This run uses the ASAP7 PDK with modified .lib files. The gates' delay, capacitance and power values were changed, so the results differ from those of the original ASAP7. The other PDK files (.lef, .gds, wire RC) are unchanged.

**src/rtl/next_pc_gen_pkg.sv**
```systemverilog
// Shared fetch-unit types: default geometry, PC/PHT-index paths and the next-PC FSM states.
package FetchUnitTypes;

  localparam int unsigned FETCH_WIDTH     = 2;
  localparam int unsigned INSN_BYTE_WIDTH = 4;
  localparam int unsigned PC_WIDTH        = 32;
  localparam int unsigned PHT_ENTRY_NUM   = 2048;
  localparam int unsigned PHT_INDEX_WIDTH = $clog2(PHT_ENTRY_NUM);

  localparam logic [PC_WIDTH-1:0] RESET_VECTOR = 32'h0000_1000;

  typedef logic [PC_WIDTH-1:0]        PC_Path;
  typedef logic [PHT_INDEX_WIDTH-1:0] PHT_IndexPath;

  typedef enum logic {
    NPC_INIT,
    NPC_RUN
  } NextPC_State;

endpackage

```
**src/rtl/next_pc_gen_bp_init_counter.sv**
```systemverilog
// Wrapping table-index counter for predictor init sweeps; done pulses on the last index.
module bp_init_counter #(
  parameter int unsigned ENTRY_NUM = 2048
) (
  input  logic                         clk,
  input  logic                         rst,
  input  logic                         en,
  output logic [$clog2(ENTRY_NUM)-1:0] index,
  output logic                         done
);

  localparam int unsigned IDX_W = $clog2(ENTRY_NUM);
  localparam logic [IDX_W-1:0] LAST_INDEX = IDX_W'(ENTRY_NUM - 1);

  assign done = en && (index == LAST_INDEX);

  always_ff @(posedge clk) begin
    if (rst) begin
      index <= '0;
    end else if (en) begin
      index <= done ? '0 : index + IDX_W'(1);
    end
  end

endmodule

```
**src/rtl/next_pc_gen.sv**
```systemverilog
// Fetch PC register, next-PC priority mux feeding the PHT read index, and predictor-init FSM.
module next_pc_gen
  import FetchUnitTypes::*;
#(
  parameter int unsigned FETCH_WIDTH     = FetchUnitTypes::FETCH_WIDTH,
  parameter int unsigned INSN_BYTE_WIDTH = FetchUnitTypes::INSN_BYTE_WIDTH,
  parameter int unsigned PC_WIDTH        = FetchUnitTypes::PC_WIDTH,
  parameter int unsigned PHT_ENTRY_NUM   = FetchUnitTypes::PHT_ENTRY_NUM,
  parameter logic [PC_WIDTH-1:0] RESET_VECTOR = PC_WIDTH'(FetchUnitTypes::RESET_VECTOR)
) (
  input  logic                              clk,
  input  logic                              rst,
  input  logic                              stall,
  input  logic                              clear,
  input  logic                              recover_valid,
  input  logic [PC_WIDTH-1:0]               recover_pc,
  input  logic [FETCH_WIDTH-1:0]            btb_hit,
  input  logic [FETCH_WIDTH-1:0]            pred_taken,
  input  logic [FETCH_WIDTH*PC_WIDTH-1:0]   btb_target,
  output logic [PC_WIDTH-1:0]               pc_out,
  output logic [PC_WIDTH-1:0]               pred_next_pc,
  output logic                              fetch_valid,
  output logic                              init_busy,
  output logic [$clog2(PHT_ENTRY_NUM)-1:0]  init_index
);

  localparam int unsigned IDX_W = $clog2(PHT_ENTRY_NUM);
  localparam logic [PC_WIDTH-1:0] GROUP_STEP = PC_WIDTH'(FETCH_WIDTH * INSN_BYTE_WIDTH);
  localparam logic [PC_WIDTH-1:0] ALIGN_MASK = ~(PC_WIDTH'(INSN_BYTE_WIDTH - 1));

  NextPC_State state, nextState;

  logic             initEn;
  logic             initDone;
  logic [IDX_W-1:0] sweepIndex;

  logic [PC_WIDTH-1:0] seqPc;
  logic [PC_WIDTH-1:0] takenTarget;
  logic                laneTaken;

  bp_init_counter #(
    .ENTRY_NUM (PHT_ENTRY_NUM)
  ) initCounter (
    .clk   (clk),
    .rst   (rst),
    .en    (initEn),
    .index (sweepIndex),
    .done  (initDone)
  );

  always_ff @(posedge clk) begin
    if (rst) begin
      state  <= NPC_INIT;
      pc_out <= RESET_VECTOR;
    end else begin
      state  <= nextState;
      pc_out <= pred_next_pc;
    end
  end

  always_comb begin
    nextState   = state;
    initEn      = 1'b0;
    fetch_valid = 1'b0;
    init_busy   = 1'b0;
    init_index  = '0;
    unique case (state)
      NPC_INIT: begin
        initEn     = 1'b1;
        init_busy  = 1'b1;
        init_index = sweepIndex;
        if (initDone) nextState = NPC_RUN;
      end
      NPC_RUN: begin
        fetch_valid = 1'b1;
      end
      default: nextState = NPC_INIT;
    endcase
  end

  // Lowest taken lane wins; pred_taken alone (no BTB hit) never selects a target.
  always_comb begin
    seqPc       = pc_out + GROUP_STEP;
    laneTaken   = 1'b0;
    takenTarget = '0;
    for (int unsigned i = 0; i < FETCH_WIDTH; i++) begin
      if (!laneTaken && btb_hit[i] && pred_taken[i]) begin
        takenTarget = btb_target[i*PC_WIDTH +: PC_WIDTH];
        laneTaken   = 1'b1;
      end
    end
  end

  always_comb begin
    pred_next_pc = seqPc;
    if (state != NPC_RUN) begin
      pred_next_pc = RESET_VECTOR;
    end else if (recover_valid) begin
      pred_next_pc = recover_pc & ALIGN_MASK;
    end else if (stall) begin
      pred_next_pc = pc_out;
    end else if (clear) begin
      pred_next_pc = seqPc;
    end else if (laneTaken) begin
      pred_next_pc = takenTarget & ALIGN_MASK;
    end
  end

endmodule

```
**config.mk**
```make
export PLATFORM = asap7
export DESIGN_NAME = next_pc_gen
export DESIGN_NICKNAME = d
export VERILOG_FILES = /design/src/rtl/next_pc_gen_pkg.sv /design/src/rtl/next_pc_gen_bp_init_counter.sv /design/src/rtl/next_pc_gen.sv
export SDC_FILE = /design/constraint.sdc
export NUM_CORES = 1
export LEC_CHECK = 0
export ABC_CLOCK_PERIOD_IN_PS = 900
export BUFFER_PORTS_ARGS = -buffer_cell BUFx2_ASAP7_75t_R
export CAP_MARGIN = 20
export CORE_MARGIN = 2.5
export CORE_UTILIZATION = 52
export CORNER = WC
export DETAILED_ROUTE_END_ITERATION = 8
export PLACE_DENSITY_LB_ADDON = 0.1
export SETUP_SLACK_MARGIN = 15.0
export SLEW_MARGIN = 20
export SYNTH_ARGS = -nofsm -noshare
export SYNTH_HDL_FRONTEND = slang
export SYNTH_HIERARCHICAL = 1
export SYNTH_MINIMUM_KEEP_SIZE = 0
export SYNTH_SLANG_ARGS = --single-unit
export WC_NLDM_LIB_FILES = /design/modified/asap7sc7p5t_AO_RVT_SS_nldm_211120.lib /design/modified/asap7sc7p5t_INVBUF_RVT_SS_nldm_220122.lib /design/modified/asap7sc7p5t_OA_RVT_SS_nldm_211120.lib /design/modified/asap7sc7p5t_SIMPLE_RVT_SS_nldm_211120.lib /design/modified/asap7sc7p5t_SEQ_RVT_SS_nldm_220123.lib
```
**constraint.sdc**
```tcl
# times in ps, capacitances in fF
create_clock -name clk -period 900 [get_ports clk]
set_input_delay 45 -clock clk [delete_from_list [all_inputs] [get_ports clk]]
set_output_delay 45 -clock clk [all_outputs]
set_load 5 [all_outputs]
```
**asap7_excerpts/config.mk**
```make
# Some lines of asap7/config.mk
# The design's config.mk overrides what is set with ?=.
export DONT_USE_CELLS          = *x1p*_ASAP7* *xp*_ASAP7*
export DONT_USE_CELLS          += SDF* ICG*
export PLACE_DENSITY ?= 0.60
export MIN_ROUTING_LAYER       ?= M2
export MIN_CLK_ROUTING_LAYER   ?= M4
export MAX_ROUTING_LAYER       ?= M7
```
**asap7_excerpts/tech.lef**
```lef
# Some lines of asap7/lef/asap7_tech_1x_201209.lef
LAYER M1
  TYPE ROUTING ;
  DIRECTION VERTICAL ;
  PITCH 0.036 ;
  WIDTH 0.018 ;
END M1
LAYER M2
  TYPE ROUTING ;
  DIRECTION HORIZONTAL ;
  WIDTH 0.018 ;
  PITCH 0.045 0.036 ;
END M2
LAYER M3
  TYPE ROUTING ;
  DIRECTION VERTICAL ;
  PITCH 0.036 ;
  WIDTH 0.018 ;
END M3
LAYER M4
  TYPE ROUTING ;
  DIRECTION HORIZONTAL ;
  PITCH 0.048 ;
  WIDTH 0.024 ;
END M4
LAYER M5
  TYPE ROUTING ;
  DIRECTION VERTICAL ;
  PITCH 0.048 ;
  WIDTH 0.024 ;
END M5
LAYER M6
  TYPE ROUTING ;
  DIRECTION HORIZONTAL ;
  PITCH 0.064 ;
  WIDTH 0.032 ;
END M6
LAYER M7
  TYPE ROUTING ;
  DIRECTION VERTICAL ;
  PITCH 0.064 ;
  WIDTH 0.032 ;
  TYPE ROUTING ;
  DIRECTION VERTICAL ;
END M7
# Some lines of asap7/lef/asap7sc7p5t_28_R_1x_220121a.lef
SITE asap7sc7p5t
  CLASS CORE ;
  SIZE 0.054 BY 0.270 ;
END asap7sc7p5t
```
**asap7_excerpts/setRC.tcl**
```tcl
# Some lines of asap7/setRC.tcl
# kohm/um and fF/um, for estimates until the routed wires are extracted.
set_layer_rc -layer M2 -resistance 4.62311E-02 -capacitance 1.84542E-01
set_layer_rc -layer M3 -resistance 3.63251E-02 -capacitance 1.53955E-01
set_layer_rc -layer M4 -resistance 2.03083E-02 -capacitance 1.89434E-01
set_layer_rc -layer M5 -resistance 1.93005E-02 -capacitance 1.71593E-01
set_layer_rc -layer M6 -resistance 1.18619E-02 -capacitance 1.76146E-01
set_layer_rc -layer M7 -resistance 1.25311E-02 -capacitance 1.47030E-01
set_wire_rc -signal -resistance 3.23151E-02 -capacitance 1.73323E-01
set_wire_rc -clock -resistance 5.13971E-02 -capacitance 1.44549E-01
```
**asap7_excerpts/modified/cells.lib**
```liberty
/* Modified .lib (not the original ASAP7 values) */
/* An excerpt, not the whole library; the values are the modified ones that the flow read. Cells:
   for some kinds of gate, the type with the most instances after synthesis (run 1). Some cells of
   the worst setup path after layout (run 1) are included. Some of that path's arcs have their delay
   table, with only the index points near the path's slews and loads. Further tables are examples,
   with their first few index points only. All files have the units and conditions of the first.
   Everything else is left out. */
/* /design/modified/asap7sc7p5t_AO_RVT_SS_nldm_211120.lib (modified) */
library (asap7sc7p5t_AO_RVT_SS_nldm_211120) {
  delay_model : table_lookup;
  capacitive_load_unit (1,ff);
  leakage_power_unit : "1pW";
  time_unit : "1ps";
  voltage_unit : "1V";
  nom_voltage : 0.63;
  lu_table_template (delay_template_7x7_x1) {
    variable_1 : input_net_transition;
    variable_2 : total_output_net_capacitance;
  }
  cell (AO21x1_ASAP7_75t_R) {
    area : 0.08748;
    leakage_power () {
      value : 1547.7;
    }
    pin (Y) {
      direction : output;
      function : "(A1 * A2) + (B)";
      timing () {
        related_pin : "A1";
        timing_sense : positive_unate;
        timing_type : combinational;
        cell_rise (delay_template_7x7_x1) {
          index_1 ("5, 10, 20");
          index_2 ("0.72, 1.44, 2.88");
          values ( \
            "25.7569, 31.2378, 41.3358", \
            "27.075, 32.5591, 42.6556", \
            "29.6243, 35.0726, 45.1725" \
          );
        }
      }
    }
    pin (A1) {
      direction : input;
      capacitance : 0.596827;
    }
    pin (A2) {
      direction : input;
      capacitance : 0.612772;
    }
    pin (B) {
      direction : input;
      capacitance : 0.613804;
    }
  }
}
/* /design/modified/asap7sc7p5t_INVBUF_RVT_SS_nldm_220122.lib (modified) */
library (asap7sc7p5t_INVBUF_RVT_SS_nldm_211120) {
  lu_table_template (delay_template_7x7_x1) {
    variable_1 : input_net_transition;
    variable_2 : total_output_net_capacitance;
  }
  power_lut_template (power_template_7x7_x1) {
    variable_1 : input_transition_time;
    variable_2 : total_output_net_capacitance;
  }
  cell (BUFx2_ASAP7_75t_R) {
    area : 0.0729;
    leakage_power () {
      value : 2263.08;
    }
    pin (Y) {
      direction : output;
      function : "A";
      timing () {
        related_pin : "A";
        timing_sense : positive_unate;
        timing_type : combinational;
        cell_fall (delay_template_7x7_x1) {
          index_1 ("20, 40");
          index_2 ("2.88, 5.76, 11.52");
          values ( \
            "43.6241, 52.7884, 69.6107", \
            "51.7888, 60.9166, 77.5644" \
          );
        }
      }
      internal_power () {
        related_pin : "A";
        rise_power (power_template_7x7_x1) {
          index_1 ("5, 10, 20");
          index_2 ("1.44, 2.88");
          values ( \
            "0.0944845, 0.098788", \
            "0.0931783, 0.0973376", \
            "0.0903044, 0.093829" \
          );
        }
      }
    }
    pin (A) {
      direction : input;
      capacitance : 0.4052;
    }
  }
  cell (INVx1_ASAP7_75t_R) {
    area : 0.04374;
    leakage_power () {
      value : 940.52;
    }
    pin (Y) {
      direction : output;
      function : "!A";
      timing () {
        related_pin : "A";
        timing_sense : negative_unate;
        timing_type : combinational;
        cell_rise (delay_template_7x7_x1) {
          index_1 ("5, 10");
          index_2 ("0.72, 1.44");
          values ( \
            "15.3015, 22.5199", \
            "18.0265, 25.2947" \
          );
        }
      }
    }
    pin (A) {
      direction : input;
      capacitance : 0.659793;
    }
  }
}
/* /design/modified/asap7sc7p5t_OA_RVT_SS_nldm_211120.lib (modified) */
library (asap7sc7p5t_OA_RVT_SS_nldm_211120) {
  lu_table_template (delay_template_7x7_x1) {
    variable_1 : input_net_transition;
    variable_2 : total_output_net_capacitance;
  }
  cell (OA21x2_ASAP7_75t_R) {
    area : 0.10206;
    leakage_power () {
      value : 4192.74;
    }
    pin (Y) {
      direction : output;
      function : "(A1 * B) + (A2 * B)";
      timing () {
        related_pin : "A1";
        timing_sense : positive_unate;
        timing_type : combinational;
        cell_rise (delay_template_7x7_x1) {
          index_1 ("5, 10");
          index_2 ("1.44, 2.88, 5.76");
          values ( \
            "34.7269, 41.3994, 53.0456", \
            "36.4877, 43.1694, 54.8193" \
          );
        }
      }
    }
    pin (A1) {
      direction : input;
      capacitance : 0.420664;
    }
    pin (A2) {
      direction : input;
      capacitance : 0.445198;
    }
    pin (B) {
      direction : input;
      capacitance : 0.435919;
    }
  }
}
/* /design/modified/asap7sc7p5t_SIMPLE_RVT_SS_nldm_211120.lib (modified) */
library (asap7sc7p5t_SIMPLE_RVT_SS_nldm_211120) {
  lu_table_template (delay_template_7x7_x1) {
    variable_1 : input_net_transition;
    variable_2 : total_output_net_capacitance;
  }
  power_lut_template (power_template_7x7_x1) {
    variable_1 : input_transition_time;
    variable_2 : total_output_net_capacitance;
  }
  cell (AND3x1_ASAP7_75t_R) {
    area : 0.08748;
    leakage_power () {
      value : 2261.7;
    }
    pin (Y) {
      direction : output;
      function : "(A * B * C)";
      internal_power () {
        related_pin : "C";
        rise_power (power_template_7x7_x1) {
          index_1 ("5, 10, 20");
          index_2 ("0.72, 1.44");
          values ( \
            "0.080771, 0.0837725", \
            "0.0788434, 0.0817782", \
            "0.0761583, 0.0789073" \
          );
        }
      }
    }
    pin (A) {
      direction : input;
      capacitance : 0.598048;
    }
    pin (B) {
      direction : input;
      capacitance : 0.557135;
    }
    pin (C) {
      direction : input;
      capacitance : 0.556274;
    }
  }
  cell (AND4x1_ASAP7_75t_R) {
    area : 0.10206;
    pin (Y) {
      direction : output;
      function : "(A * B * C * D)";
      timing () {
        related_pin : "C";
        timing_sense : positive_unate;
        timing_type : combinational;
        cell_fall (delay_template_7x7_x1) {
          index_1 ("20, 40, 80");
          index_2 ("0.72, 1.44, 2.88");
          values ( \
            "41.9724, 48.0951, 59.1762", \
            "51.8088, 57.9661, 69.0626", \
            "65.4219, 71.9535, 83.3738" \
          );
        }
      }
    }
    pin (A) {
      direction : input;
      capacitance : 0.602836;
    }
    pin (B) {
      direction : input;
      capacitance : 0.556926;
    }
    pin (C) {
      direction : input;
      capacitance : 0.552967;
    }
    pin (D) {
      direction : input;
      capacitance : 0.573864;
    }
  }
  cell (NAND2x1_ASAP7_75t_R) {
    area : 0.08748;
    leakage_power () {
      value : 1376.87;
    }
    pin (Y) {
      direction : output;
      function : "(!A) + (!B)";
      timing () {
        related_pin : "A";
        timing_sense : negative_unate;
        timing_type : combinational;
        cell_rise (delay_template_7x7_x1) {
          index_1 ("5, 10");
          index_2 ("0.72, 1.44");
          values ( \
            "14.6433, 19.2865", \
            "16.2518, 20.9348" \
          );
        }
      }
    }
    pin (A) {
      direction : input;
      capacitance : 0.739919;
    }
    pin (B) {
      direction : input;
      capacitance : 0.739555;
    }
  }
  cell (NOR2x1_ASAP7_75t_R) {
    area : 0.08748;
    leakage_power () {
      value : 2123.47;
    }
    pin (Y) {
      direction : output;
      function : "(!A * !B)";
      timing () {
        related_pin : "A";
        timing_sense : negative_unate;
        timing_type : combinational;
        cell_rise (delay_template_7x7_x1) {
          index_1 ("5, 10");
          index_2 ("0.72, 1.44, 2.88");
          values ( \
            "22.5904, 30.1236, 45.0255", \
            "25.2344, 32.8235, 47.7866" \
          );
        }
      }
    }
    pin (A) {
      direction : input;
      capacitance : 0.940205;
    }
    pin (B) {
      direction : input;
      capacitance : 0.955654;
    }
  }
  cell (OR3x1_ASAP7_75t_R) {
    area : 0.08748;
    leakage_power () {
      value : 1117.62;
    }
    pin (Y) {
      direction : output;
      function : "(A) + (B) + (C)";
    }
    pin (A) {
      direction : input;
      capacitance : 0.565654;
    }
    pin (B) {
      direction : input;
      capacitance : 0.52623;
    }
    pin (C) {
      direction : input;
      capacitance : 0.526767;
    }
  }
  cell (OR3x2_ASAP7_75t_R) {
    area : 0.10206;
    pin (Y) {
      direction : output;
      function : "(A) + (B) + (C)";
      timing () {
        related_pin : "B";
        timing_sense : positive_unate;
        timing_type : combinational;
        cell_fall (delay_template_7x7_x1) {
          index_1 ("20, 40, 80");
          index_2 ("1.44, 2.88");
          values ( \
            "90.164, 100.438", \
            "96.9323, 107.213", \
            "110.959, 121.332" \
          );
        }
      }
    }
    pin (A) {
      direction : input;
      capacitance : 0.566232;
    }
    pin (B) {
      direction : input;
      capacitance : 0.524023;
    }
    pin (C) {
      direction : input;
      capacitance : 0.554445;
    }
  }
  cell (OR4x1_ASAP7_75t_R) {
    area : 0.10206;
    pin (Y) {
      direction : output;
      function : "(A) + (B) + (C) + (D)";
      timing () {
        related_pin : "B";
        timing_sense : positive_unate;
        timing_type : combinational;
        cell_fall (delay_template_7x7_x1) {
          index_1 ("40, 80, 160");
          index_2 ("1.44, 2.88");
          values ( \
            "106.493, 122.674", \
            "119.226, 135.577", \
            "137.836, 154.882" \
          );
        }
      }
    }
    pin (A) {
      direction : input;
      capacitance : 0.570608;
    }
    pin (B) {
      direction : input;
      capacitance : 0.525176;
    }
    pin (C) {
      direction : input;
      capacitance : 0.521029;
    }
    pin (D) {
      direction : input;
      capacitance : 0.540694;
    }
  }
  cell (OR5x1_ASAP7_75t_R) {
    area : 0.11664;
    pin (Y) {
      direction : output;
      function : "(A) + (B) + (C) + (D) + (E)";
      timing () {
        related_pin : "D";
        timing_sense : positive_unate;
        timing_type : combinational;
        cell_fall (delay_template_7x7_x1) {
          index_1 ("40, 80");
          index_2 ("1.44, 2.88");
          values ( \
            "132.788, 150.679", \
            "141.871, 159.707" \
          );
        }
      }
    }
    pin (A) {
      direction : input;
      capacitance : 0.49755;
    }
    pin (B) {
      direction : input;
      capacitance : 0.447781;
    }
    pin (C) {
      direction : input;
      capacitance : 0.44619;
    }
    pin (D) {
      direction : input;
      capacitance : 0.447508;
    }
    pin (E) {
      direction : input;
      capacitance : 0.48582;
    }
  }
  cell (XNOR2x2_ASAP7_75t_R) {
    area : 0.16038;
    leakage_power () {
      value : 3575.16;
    }
    pin (Y) {
      direction : output;
      function : "(A * B) + (!A * !B)";
      timing () {
        related_pin : "A";
        timing_sense : positive_unate;
        timing_type : combinational;
        when : "B";
        cell_rise (delay_template_7x7_x1) {
          index_1 ("5, 10");
          index_2 ("1.44, 2.88");
          values ( \
            "37.0598, 43.8992", \
            "38.5978, 45.4396" \
          );
        }
      }
    }
    pin (A) {
      direction : input;
      capacitance : 0.866103;
    }
    pin (B) {
      direction : input;
      capacitance : 0.824439;
    }
  }
}
/* /design/modified/asap7sc7p5t_SEQ_RVT_SS_nldm_220123.lib (modified) */
library (asap7sc7p5t_SEQ_RVT_SS_nldm_220123) {
  lu_table_template (delay_template_7x7) {
    variable_1 : input_net_transition;
    variable_2 : total_output_net_capacitance;
  }
  power_lut_template (passive_power_template_7x1) {
    variable_1 : input_transition_time;
  }
  cell (DFFHQNx1_ASAP7_75t_R) {
    area : 0.2916;
    leakage_power () {
      value : 4501.98;
    }
    pin (QN) {
      direction : output;
      function : "IQN";
      timing () {
        related_pin : "CLK";
        timing_sense : non_unate;
        timing_type : rising_edge;
        cell_fall (delay_template_7x7) {
          index_1 ("40, 80, 160");
          index_2 ("2.88, 5.76");
          values ( \
            "138.498, 164.223", \
            "152.842, 178.565", \
            "172.982, 198.707" \
          );
        }
      }
    }
    pin (CLK) {
      direction : input;
      capacitance : 0.437705;
      internal_power () {
        when : "(!D * !QN)";
        fall_power (passive_power_template_7x1) {
          index_1 ("5, 10, 20");
          values ( \
            "0.32945, 0.327915, 0.324924" \
          );
        }
      }
    }
    pin (D) {
      direction : input;
      capacitance : 0.514231;
    }
    ff (IQN,IQNN) {
      clocked_on : "CLK";
      next_state : "!D";
    }
  }
}
```
(results with the modified .lib)
# Cells and area after synthesis (run 1), for the excerpt's cell types
[synth_cells_by_type]
columns = ["cell", "n", "area_um2"]
rows = [
  ["BUFx2", 69, 5.030],
  ["INVx1", 52, 2.274],
  ["AND3x1", 47, 4.112],
  ["DFFHQNx1", 44, 12.830],
  ["OA21x2", 37, 3.776],
  ["OR3x1", 26, 2.274],
  ["AO21x1", 25, 2.187],
  ["OR4x1", 15, 1.531],
  ["NOR2x1", 13, 1.137],
  ["XNOR2x2", 10, 1.604],
  ["NAND2x1", 5, 0.437],
  ["OR5x1", 4, 0.467],
  ["AND4x1", 4, 0.408],
  ["OR3x2", 1, 0.102],
  ["other types (24)", 179, 22.672],
  ["all cells", 531, 60.842],
]

# Worst setup path after layout (run 1), arc by arc
# With extracted wires. A load is pins plus wire; the timer also models wire resistance, so a delay can differ from the table's value at that load.
[layout_launch]
path_kind = "register to output"
launch_clk_at_ps = 96.1
[layout_arcs]
columns = ["cell", "arc", "edge_in_out", "wire_delay_in_ps", "input_transition_ps", "output_load_fF", "cell_delay_ps", "out_arrival_ps"]
rows = [
  ["DFFHQNx1", "CLK -> QN", "rise -> fall", 0.0, 43.9, 2.93, 140.2, 236.3],
  ["OR5x1", "D -> Y", "fall -> fall", 0.5, 75.2, 2.57, 154.6, 391.4],
  ["OR2x6", "B -> Y", "fall -> fall", 0.4, 75.4, 8.13, 100.3, 492.1],
  ["OR4x1", "B -> Y", "fall -> fall", 0.8, 46.6, 2.67, 122.3, 615.3],
  ["AND4x1", "C -> Y", "fall -> fall", 0.2, 69.6, 1.39, 67.8, 683.3],
  ["OR3x2", "B -> Y", "fall -> fall", 0.1, 34.1, 0.65, 89.3, 772.7],
  ["BUFx2", "A -> Y", "fall -> fall", 0.1, 29.9, 5.46, 55.4, 828.2],
]
[layout_path_end]
t_arrival_ps = 829.1
required_time_ps = 855.0
setup_slack_ps = 25.9

(results with the modified .lib)
==> impl_metrics.json, run 1 <==
{
  "outcome": "complete, no violations",
  "netlist_instances": 531,
  "synth-simple-area-share": 0.265,
  "htree_num_levels": 2,
  "crit_fanout": 11,
  "gr-usage-all-layers": 0.0869,
  "drv_slew": 0,
  "worstMarginPinSlew_ps": 243,
  "yosysUniqueCellTypes": 38,
  "dr_total_vias": 5610,
  "dp_slack_ps": 117,
  "drive_gt1_frac": 0.542,
  "synth_area_um2": 60.8,
  "synth-compound-area-share": 0.352,
  "antenna_cells": 0,
  "r2r_slack_ps": 190,
  "required_ps": 855,
  "dieArea_um2": 250,
  "yosysSeqAreaShare": 0.211,
  "hold_path_end": "pc_out[26]$_SDFF_PP0_",
  "drtPass1Iterations": 4,
  "grt_pass1_vias": 4995,
  "finalCritPeriodShare": 0.971,
  "clkPwrFrac": 0.298,
  "most-common-layout-cells": "183 x BUFx2, 49 x INVx1, 47 x AND3x1",
  "start_util": 0.538,
  "synth_comb_area_leader": "compound AO/OA/AOI/OAI gates",
  "synth-seq-cells": 44,
  "hold_class": "in -> reg",
  "wl_per_cell_um": 2.56,
  "clock_latency_ps": 99,
  "areaGrowthSynthToFinish_pct": 20.9,
  "synthAdderAreaFrac": 0,
  "grt_pass1_wl_mm": 2.76,
  "ioPinCount": 182,
  "skew_ps": 6.74,
  "min_period_ps": 874,
  "rsz0062_at_grt": "no",
  "relSlewSlack": 0.240,
  "timing.final.ws_setup_ps": 25.9,
  "final_common_cell": "BUFx2",
  "seqPwrFrac": 0.423,
  "hold_depth": 3,
  "clock_path_buffers": 2,
  "dpl.hpwl_mm": 1.55,
  "portBuffers": 175,
  "swShare": 0.336,
  "syn_nets": 636,
  "drt-initial-drc-count": 160,
  "yosysWarnings": 33,
  "rows": 39,
  "gp_congestion": 0.588,
  "power_density_mw_per_mm2": 1080,
  "p_int_uw": 51.3,
  "p_sw_uw": 26.7,
  "setup_viol": 0,
  "p_leak_uw": 1.37,
  "end_kind": "primary output",
  "grt_overflow": 0,
  "rr_worst_depth": 7,
  "fin_tns_setup_ps": 0,
  "crit_path_start_kind": "flop",
  "cts_tree": "done",
  "drc": 0,
  "die-height_um": 15.8,
  "synth_xor_area_frac": 0.0264,
  "worstHoldStart": "recover_pc[26]",
  "crit_type": "reg -> out",
  "path_clk_slew_ps": 44,
  "clock.fmax_mhz": 1140,
  "wl_mm": 1.92,
  "numCtsBuffers": 5,
  "cts_root_buf": "BUFx4",
  "nNetsFinal": 775,
  "max-cap-violations": 0,
  "die_w_um": 15.8,
  "hold_violations": 0,
  "reg2reg_to": "pc_out[22]$_SDFF_PP0_",
  "syn_area_per_cell_um2": 0.115,
  "critPathArrivalTime_ps": 829,
  "p_comb_frac": 0.279,
  "ant_nets": 0,
  "utilization": 0.650,
  "peakVddDrop_v": 0.000656,
  "r2r-start": "pc_out[7]$_SDFF_PP0_",
  "clock_sinks": 44,
  "grt_max_degree": 36,
  "viasPerCell": 7.49,
  "core_um2": 113
}
## what timing repair did
| action | 4_1_cts | 5_1_grt |
|---|---|---|
| pin swaps | 0 | 2 |
| setup endpoints to repair | 1 | 1 |
| gates resized for setup | 3 | 0 |
| cloned | 0 | 1 |
| hold buffers | 8 | 0 |
| setup buffers | 4 | 13 |
| hold endpoints to repair | 9 | 0 |
## cells by family after synthesis
kind of cell / Yosys count
xor+xnor: 10
compound gates: 169
simple gates: 173
flops: 44
buf+inv: 135
## per-stage QoR
step	area, µm²	cells	total power, µW	hold slack, ps
after global routing	73.6	749	81.7	5.34
after global placement	70.5	715	56.5	99.0
after CTS	72.3	735	79.3	8.41
final	73.6	749	79.3	10.3
after floorplan	60.8	531	50.8	66.0
after detailed placement	70.5	715	56.7	99.8
## area by class of cell
type                            instances  area, µm²
Clock inverter                          1     0.0875
Fill cell                             667       39.6
Tap cell                               78       2.27
Timing Repair Buffer                  212       15.9
Sequential cell                        44       12.8
Inverter                               54       2.43
Clock buffer                            7      0.758
Multi-Input combinational cell        353       39.3
## synth_stat cells, drive strengths merged
| library cell | number | area [µm²] |
|---|---|---|
| AO31 | 14 | 3.27 |
| XNOR2 | 10 | 1.60 |
| AND5 | 1 | 0.117 |
| OR2 | 14 | 1.31 |
| AO222 | 1 | 0.175 |
| OAI21 | 20 | 2.33 |
| AOI211 | 3 | 0.525 |
| NOR3 | 5 | 0.802 |
| AO221 | 21 | 3.06 |
| OR5 | 5 | 0.598 |
| OA21 | 37 | 3.78 |
| AOI221 | 2 | 0.408 |
| AND4 | 4 | 0.408 |
| AO21 | 25 | 2.19 |
| BUF | 81 | 6.52 |
| OR4 | 16 | 1.65 |
| AND2 | 36 | 3.15 |
| INV | 54 | 2.39 |
| OR3 | 27 | 2.38 |
| OA31 | 2 | 0.437 |
| OA22 | 1 | 0.146 |
| AOI22 | 2 | 0.292 |
| NAND2 | 5 | 0.437 |
| DFFHQN | 44 | 12.8 |
| NOR2 | 13 | 1.14 |
| AO32 | 15 | 1.75 |
| AND3 | 47 | 4.11 |
| OA211 | 19 | 2.22 |
| AOI21 | 6 | 0.700 |
| AO22 | 1 | 0.131 |
## worst max-delay path: stages, from the launching register on
cell      delay (ps)
DFFHQNx1         140
OR5x1            155
OR2x6            100
OR4x1            122
AND4x1            68
OR3x2             89
BUFx2             55
## power groups by stage
stage	clock network, µW	logic [µW]	registers (µW)
after floorplan	0	15.8	35.0
after global placement	0	21.4	35.1
after detailed placement	0	21.6	35.1
after CTS	23.7	22.0	33.6
after global routing	25.0	23.1	33.6
final	23.7	22.1	33.6
## routing by layer
metal,routed length [µm],up-vias,global-route usage
M3,803,483,0.157
M5,91,0,0.0256
M1,-,2164,-
M2,622,2883,0.173
M4,397,80,0.0728
M7,0,-,0
M6,0,0,0
## registers in the layout (all words and copies together), names as in the netlist
| register | flops |
|---|---|
| pc_out | 32 |
| initCounter/index | 11 |
| state | 1 |
## how the worst max path moves through the flow
stage,cells past startpoint,slack [ps],start,end
floorplan,5,196,pc_out[4]$_SDFF_PP0_,pred_next_pc[30]
global placement,6,125,pc_out[19]$_SDFF_PP0_,pred_next_pc[30]
detailed placement,6,117,pc_out[10]$_SDFF_PP0_,pred_next_pc[30]
CTS,6,20,pc_out[12]$_SDFF_PP1_,pred_next_pc[30]
global route,6,10,pc_out[18]$_SDFF_PP0_,pred_next_pc[30]
finish,6,26,pc_out[18]$_SDFF_PP0_,pred_next_pc[30]
Power figures use the tool's default switching activity.
==> inputs of run 2 (changes only) <==
--- a/config.mk
+++ b/config.mk
@@ -5,7 +5,6 @@
 export SDC_FILE = /design/constraint.sdc
 export NUM_CORES = 1
 export LEC_CHECK = 0
-export ABC_CLOCK_PERIOD_IN_PS = 900
 export BUFFER_PORTS_ARGS = -buffer_cell BUFx2_ASAP7_75t_R
 export CAP_MARGIN = 20
 export CORE_MARGIN = 2.5
==> constraint.sdc (replaced) <==
# times in ps, capacitances in fF
create_clock -name clk -period 890 [get_ports clk]
set_input_delay 44.5 -clock clk [delete_from_list [all_inputs] [get_ports clk]]
set_output_delay 44.5 -clock clk [all_outputs]
set_load 5 [all_outputs]
(results with the modified .lib)
==> run 2 against run 1 <==
  * Clock skew rose by 0.80 ps
  * Global-route usage is essentially flat
  * Hold slack worse by 0.69 ps
  * Routed wire length fell by 0.42%
  * Critical path type unchanged
  * Final cell count decreased by 0.67%
  * Largest cell class unchanged
  * Count of clock-buffer cells in the layout down 2
  * Via count down 0.62%
  * Power is 2.1% lower
  * First-iteration DRC count decreased by 16%
  * Combinational power hardly changed
  * Core utilization shrank 0.48 points
==> impl_metrics.json, run 2 (synthesized netlist as in run 1, its figures left out) <==
{
  "r2r_slack_ps": 202,
  "dpl.hpwl_mm": 1.57,
  "drtPass1Iterations": 4,
  "rows": 39,
  "outcome": "complete, no violations",
  "peakVddDrop_v": 0.000792,
  "multi_input_area_um2": 39.1,
  "reg2reg_to": "pc_out[22]$_SDFF_PP0_",
  "crit_path_start_kind": "flop",
  "clock_sinks": 44,
  "cp.buffers_inverters": 1,
  "r2r-start": "pc_out[6]$_SDFF_PP0_",
  "setup_viol": 0,
  "wl_per_cell_um": 2.56,
  "crit_slowest_cell": "OR4x2",
  "hold_depth": 3,
  "critPathArrivalTime_ps": 820,
  "grt_pass1_wl_mm": 2.74,
  "n_fill_cell": 639,
  "htree_num_levels": 2,
  "clock.fmax_mhz": 1160,
  "drc": 0,
  "end_kind": "primary output",
  "hold_violations": 0,
  "antenna_cells": 0,
  "register_area_um2": 12.8,
  "dp_slack_ps": 108,
  "path_clk_slew_ps": 45,
  "max-cap-violations": 0,
  "rr_worst_depth": 6,
  "power_density_mw_per_mm2": 1060,
  "numCtsBuffers": 5,
  "crit_path_max_incr_delay_ps": 144,
  "p_leak_uw": 1.35,
  "start_util": 0.538,
  "dp.cells": 717,
  "wl_mm": 1.91,
  "cts_root_buf": "BUFx4",
  "die-height_um": 15.8,
  "crit_family": "simple AND/OR/NAND/NOR gates",
  "grt_overflow": 0,
  "finalCritPeriodShare": 0.971,
  "drive_gt1_frac": 0.542,
  "worstHoldStart": "recover_pc[26]",
  "relSlewSlack": 0.334,
  "drt-initial-drc-count": 134,
  "fin_tns_setup_ps": 0,
  "dr_total_vias": 5575,
  "ioPinCount": 182,
  "worstMarginPinSlew_ps": 213,
  "drv_slew": 0,
  "core_um2": 113,
  "crit_type": "reg -> out",
  "die_w_um": 15.8,
  "final_common_cell": "BUFx2",
  "required_ps": 846,
  "timing.final.ws_setup_ps": 25.8,
  "crit_fanout": 3,
  "gr-usage-all-layers": 0.0869,
  "path_cells": "OR4x2 -> OR3x1 -> OR4x1 -> AND4x1 -> OR3x2 -> BUFx2",
  "gp_congestion": 0.585,
  "regMostFlops": "pc_out",
  "largest_register_ffs": 32,
  "grt_max_degree": 33,
  "hold_class": "in -> reg",
  "reg_top3": "pc_out x32, initCounter/index x11, state x1",
  "instances_no_fill": 744,
  "utilization": 0.645,
  "clock_latency_ps": 98,
  "nNetsFinal": 771,
  "areaGrowthSynthToFinish_pct": 20.0,
  "skew_ps": 7.54,
  "portBuffers": 175,
  "hold_path_end": "pc_out[26]$_SDFF_PP0_",
  "finalPower_uw": 77.6,
  "rsz0062_at_grt": "yes",
  "cts_tree": "done",
  "most-common-layout-cells": "182 x BUFx2, 49 x INVx1, 47 x AND3x1",
  "viasPerCell": 7.49,
  "clock_path_buffers": 2,
  "ant_nets": 0,
  "min_period_ps": 864,
  "grt_pass1_vias": 4897,
  "dieArea_um2": 250
}
## run 2: cell count changes in the layout (fill, tap and decap cells not counted)
cell / change
OR3x2: +1
BUFx2: -1
OR2x2: +1
INVx2: +1
OR3x1: -2
BUFx4: -1
OR2x6: -1
BUFx3: -3
## run 2: what timing repair did
action                                  in CTS  in global routing
hold endpoints to repair                     9                  0
resized for setup                            2                  1
hold buffers                                 7                  0
pin swaps                                    1                  1
setup buffers                                2                 11
endpoints found under the setup margin       2                  3
## run 2: area by class of cell
| cell class | count | area share |
|---|---|---|
| Multi-Input combinational cell | 352 | 0.536 |
| Timing Repair Buffer | 209 | 0.215 |
| Sequential cell | 44 | 0.176 |
| Inverter | 54 | 0.0333 |
| Tap cell | 78 | 0.0311 |
| Clock buffer | 5 | 0.00699 |
| Clock inverter | 2 | 0.00200 |
## run 2: where the power goes
part / total, µW / internal [µW] / switching (µW)
Clock: 21.3 / 6.19 / 15.1
Sequential: 34.0 / 33.5 / 0.271
Combinational: 22.4 / 9.76 / 11.4
Total: 77.6 / 49.5 / 26.8
## run 2: through the flow
stage / hold WS (ps) / area (µm²)
after floorplan: 65.5 / 60.8
after global placement: 98.3 / 70.6
after detailed placement: 99.6 / 70.6
after CTS: 8.33 / 72.1
after global routing: 4.99 / 73.0
final: 9.62 / 73.0
## run 2: how the worst max path moves through the flow
stage                     slack [ps]                   from  depth (start not counted)               end
after floorplan                  186   pc_out[4]$_SDFF_PP0_                          5  pred_next_pc[30]
after detailed placement         108  pc_out[10]$_SDFF_PP0_                          6  pred_next_pc[30]
after global placement           116  pc_out[10]$_SDFF_PP0_                          6  pred_next_pc[30]
after CTS                         16  pc_out[10]$_SDFF_PP0_                          6  pred_next_pc[30]
final                             26  pc_out[27]$_SDFF_PP0_                          6  pred_next_pc[30]
after global routing              10  pc_out[27]$_SDFF_PP0_                          6  pred_next_pc[30]
## run 2: routing by layer
layer	vias to the layer above	global-route usage	routed length (µm)
M1	2153	-	-
M2	2896	0.179	656
M3	445	0.157	799
M4	79	0.0685	364
M5	2	0.0233	87
M6	0	0	0
M7	-	0	0
## run 2: tightest hold or removal path, stage by stage
cell and delay, ps:
BUFx2 28, OA21x2 40, OA21x2 28
==> inputs of run 3 (changes only) <==
--- a/config.mk
+++ b/config.mk
@@ -11,7 +11,8 @@
 export CORE_UTILIZATION = 52
 export CORNER = WC
 export DETAILED_ROUTE_END_ITERATION = 8
-export PLACE_DENSITY_LB_ADDON = 0.1
+export HOLD_SLACK_MARGIN = 6.0
+export PLACE_DENSITY = 0.82
 export SETUP_SLACK_MARGIN = 15.0
 export SLEW_MARGIN = 20
 export SYNTH_ARGS = -nofsm -noshare
(results with the modified .lib)
==> run 3 against run 2 <==
  * Critical endpoint unchanged
  * Register-to-register slack worse by 25 ps
  * Die area stayed put
  * Largest cell class unchanged
  * Hold slack better by 0.50 ps
  * Clock skew is 1.0 ps lower
==> impl_metrics.json, run 3 (synthesized netlist as in run 1, its figures left out) <==
{
  "regMostFlops": "pc_out",
  "drv_slew": 0,
  "crit_fanout": 11,
  "routed-wl-m3_um": 811,
  "grt_pass1_vias": 5111,
  "power_density_mw_per_mm2": 1130,
  "grt_max_degree": 35,
  "cts_root_buf": "BUFx4",
  "die-height_um": 15.8,
  "crit_slowest_cell": "OR5x2",
  "drive_gt1_frac": 0.551,
  "portBuffers": 175,
  "wl_per_cell_um": 2.56,
  "reg2reg_to": "pc_out[22]$_SDFF_PP0_",
  "ioPinCount": 182,
  "r2r-start": "pc_out[5]$_SDFF_PP0_",
  "clock.fmax_mhz": 1160,
  "final_common_cell": "BUFx2",
  "path_cells": "OR5x2 -> OR2x6 -> OR4x1 -> AND4x1 -> OR3x2 -> BUFx2",
  "viasPerCell": 7.60,
  "dpl.hpwl_mm": 1.58,
  "wl_mm": 1.95,
  "hold_class": "in -> reg",
  "grt_overflow": 0,
  "peakVddDrop_v": 0.00103,
  "nNetsFinal": 785,
  "worstMarginPinSlew_ps": 209,
  "rsz0062_at_grt": "yes",
  "m4WireLength_um": 430,
  "grt_pass1_wl_mm": 2.81,
  "max-cap-violations": 0,
  "skew_ps": 6.50,
  "start_util": 0.538,
  "use_m2": 0.180,
  "die_w_um": 15.8,
  "antenna_cells": 0,
  "worst_hold_slack_ps": 10.1,
  "reg_top3": "pc_out x32, initCounter/index x11, state x1",
  "hold_violations": 0,
  "crit_type": "reg -> out",
  "end_kind": "primary output",
  "outcome": "complete, no violations",
  "cts_tree": "done",
  "path_clk_slew_ps": 45,
  "rr_worst_depth": 7,
  "gp_congestion": 0.594,
  "gr-usage-all-layers": 0.0883,
  "n_fill_cell": 618,
  "clock_sinks": 44,
  "top_usage_layer": "M2",
  "drt-m2-wl_um": 609,
  "core_um2": 113,
  "crit_family": "simple AND/OR/NAND/NOR gates",
  "use_m4": 0.0748,
  "clock_path_buffers": 2,
  "fin_tns_setup_ps": 0,
  "required_ps": 846,
  "crit_path_max_incr_delay_ps": 156,
  "r2r_slack_ps": 177,
  "areaGrowthSynthToFinish_pct": 23.1,
  "ant_nets": 0,
  "clock_latency_ps": 97,
  "largest_register_ffs": 32,
  "htree_num_levels": 2,
  "most-common-layout-cells": "185 x BUFx2, 49 x INVx1, 47 x AND3x1",
  "min_period_ps": 863,
  "drtPass1Iterations": 4,
  "numCtsBuffers": 5,
  "relSlewSlack": 0.347,
  "critPathArrivalTime_ps": 819,
  "dr_total_vias": 5771,
  "hold_depth": 3,
  "cp.buffers_inverters": 1,
  "crit_path_start_kind": "flop",
  "drc": 0,
  "grt.m3_usage": 0.157,
  "p_leak_uw": 1.41,
  "worstHoldStart": "recover_pc[7]",
  "dieArea_um2": 250,
  "rows": 39,
  "finalCritPeriodShare": 0.970,
  "hold_path_end": "pc_out[7]$_SDFF_PP0_",
  "drt-initial-drc-count": 171,
  "setup_viol": 0
}
run 3: cell types whose count changed in the layout (fill, tap and decap cells not counted), sizes merged:
cell  previous run  this run
INV             56        55
BUF            214       230
run 3: worst max path at each step:
stage / startpoint / end / cells after the start
detailed placement: pc_out[9]$_SDFF_PP0_ / pred_next_pc[30] / 6
global route: pc_out[5]$_SDFF_PP0_ / pred_next_pc[30] / 6
global placement: pc_out[9]$_SDFF_PP0_ / pred_next_pc[30] / 6
floorplan: pc_out[4]$_SDFF_PP0_ / pred_next_pc[30] / 5
CTS: pc_out[26]$_SDFF_PP0_ / pred_next_pc[30] / 6
finish: pc_out[5]$_SDFF_PP0_ / pred_next_pc[30] / 6
run 3: what timing repair did:
item,in CTS,in global routing
setup buffers,12,11
hold buffers,9,1
pin swaps,2,0
setup endpoints to repair,3,2
hold endpoints to repair,10,1
gates resized for setup,3,0
run 3: report_power, final:
| part | total, µW | internal [µW] | switching, µW |
|---|---|---|---|
| clock network | 28.0 | 12.9 | 15.1 |
| registers | 34.0 | 33.5 | 0.258 |
| logic | 22.6 | 9.91 | 11.5 |
run 3: tightest hold or removal path, cell delays in order:
cell and delay, ps:
BUFx2 28, OAI21x1 28, NOR3x1 38
run 3: per-layer routing:
layer,part of all wire,vias to the layer above
M1,-,2182
M3,0.42,551
M6,0,0
M2,0.31,2962
M5,0.048,0
M7,0,-
M4,0.22,76
run 3: layout make-up:
type	instances	area (µm²)	share of cell area
well taps	78	2.27	0.0304
repair buffers	223	17.0	0.228
clock buffers	7	1.05	0.0140
flip-flops and latches	44	12.8	0.171
clock inverters	1	0.0583	0.000779
multi-input cells	352	39.2	0.524
inverters	54	2.43	0.0325
run 3: stage by stage:
| stage | util | setup slack [ps] | std cells | total power, µW | cell area [µm²] |
|---|---|---|---|---|---|
| detailed placement | 0.626 | 90.0 | 718 | 57.5 | 70.8 |
| global route | 0.662 | 10.8 | 759 | 87.0 | 74.9 |
| global placement | 0.622 | 103 | 714 | 57.1 | 70.4 |
| floorplan | - | 186 | 531 | 51.4 | 60.8 |
| finish | 0.662 | 26.8 | 759 | 84.6 | 74.9 |
| CTS | 0.653 | 25.2 | 747 | 84.4 | 73.9 |
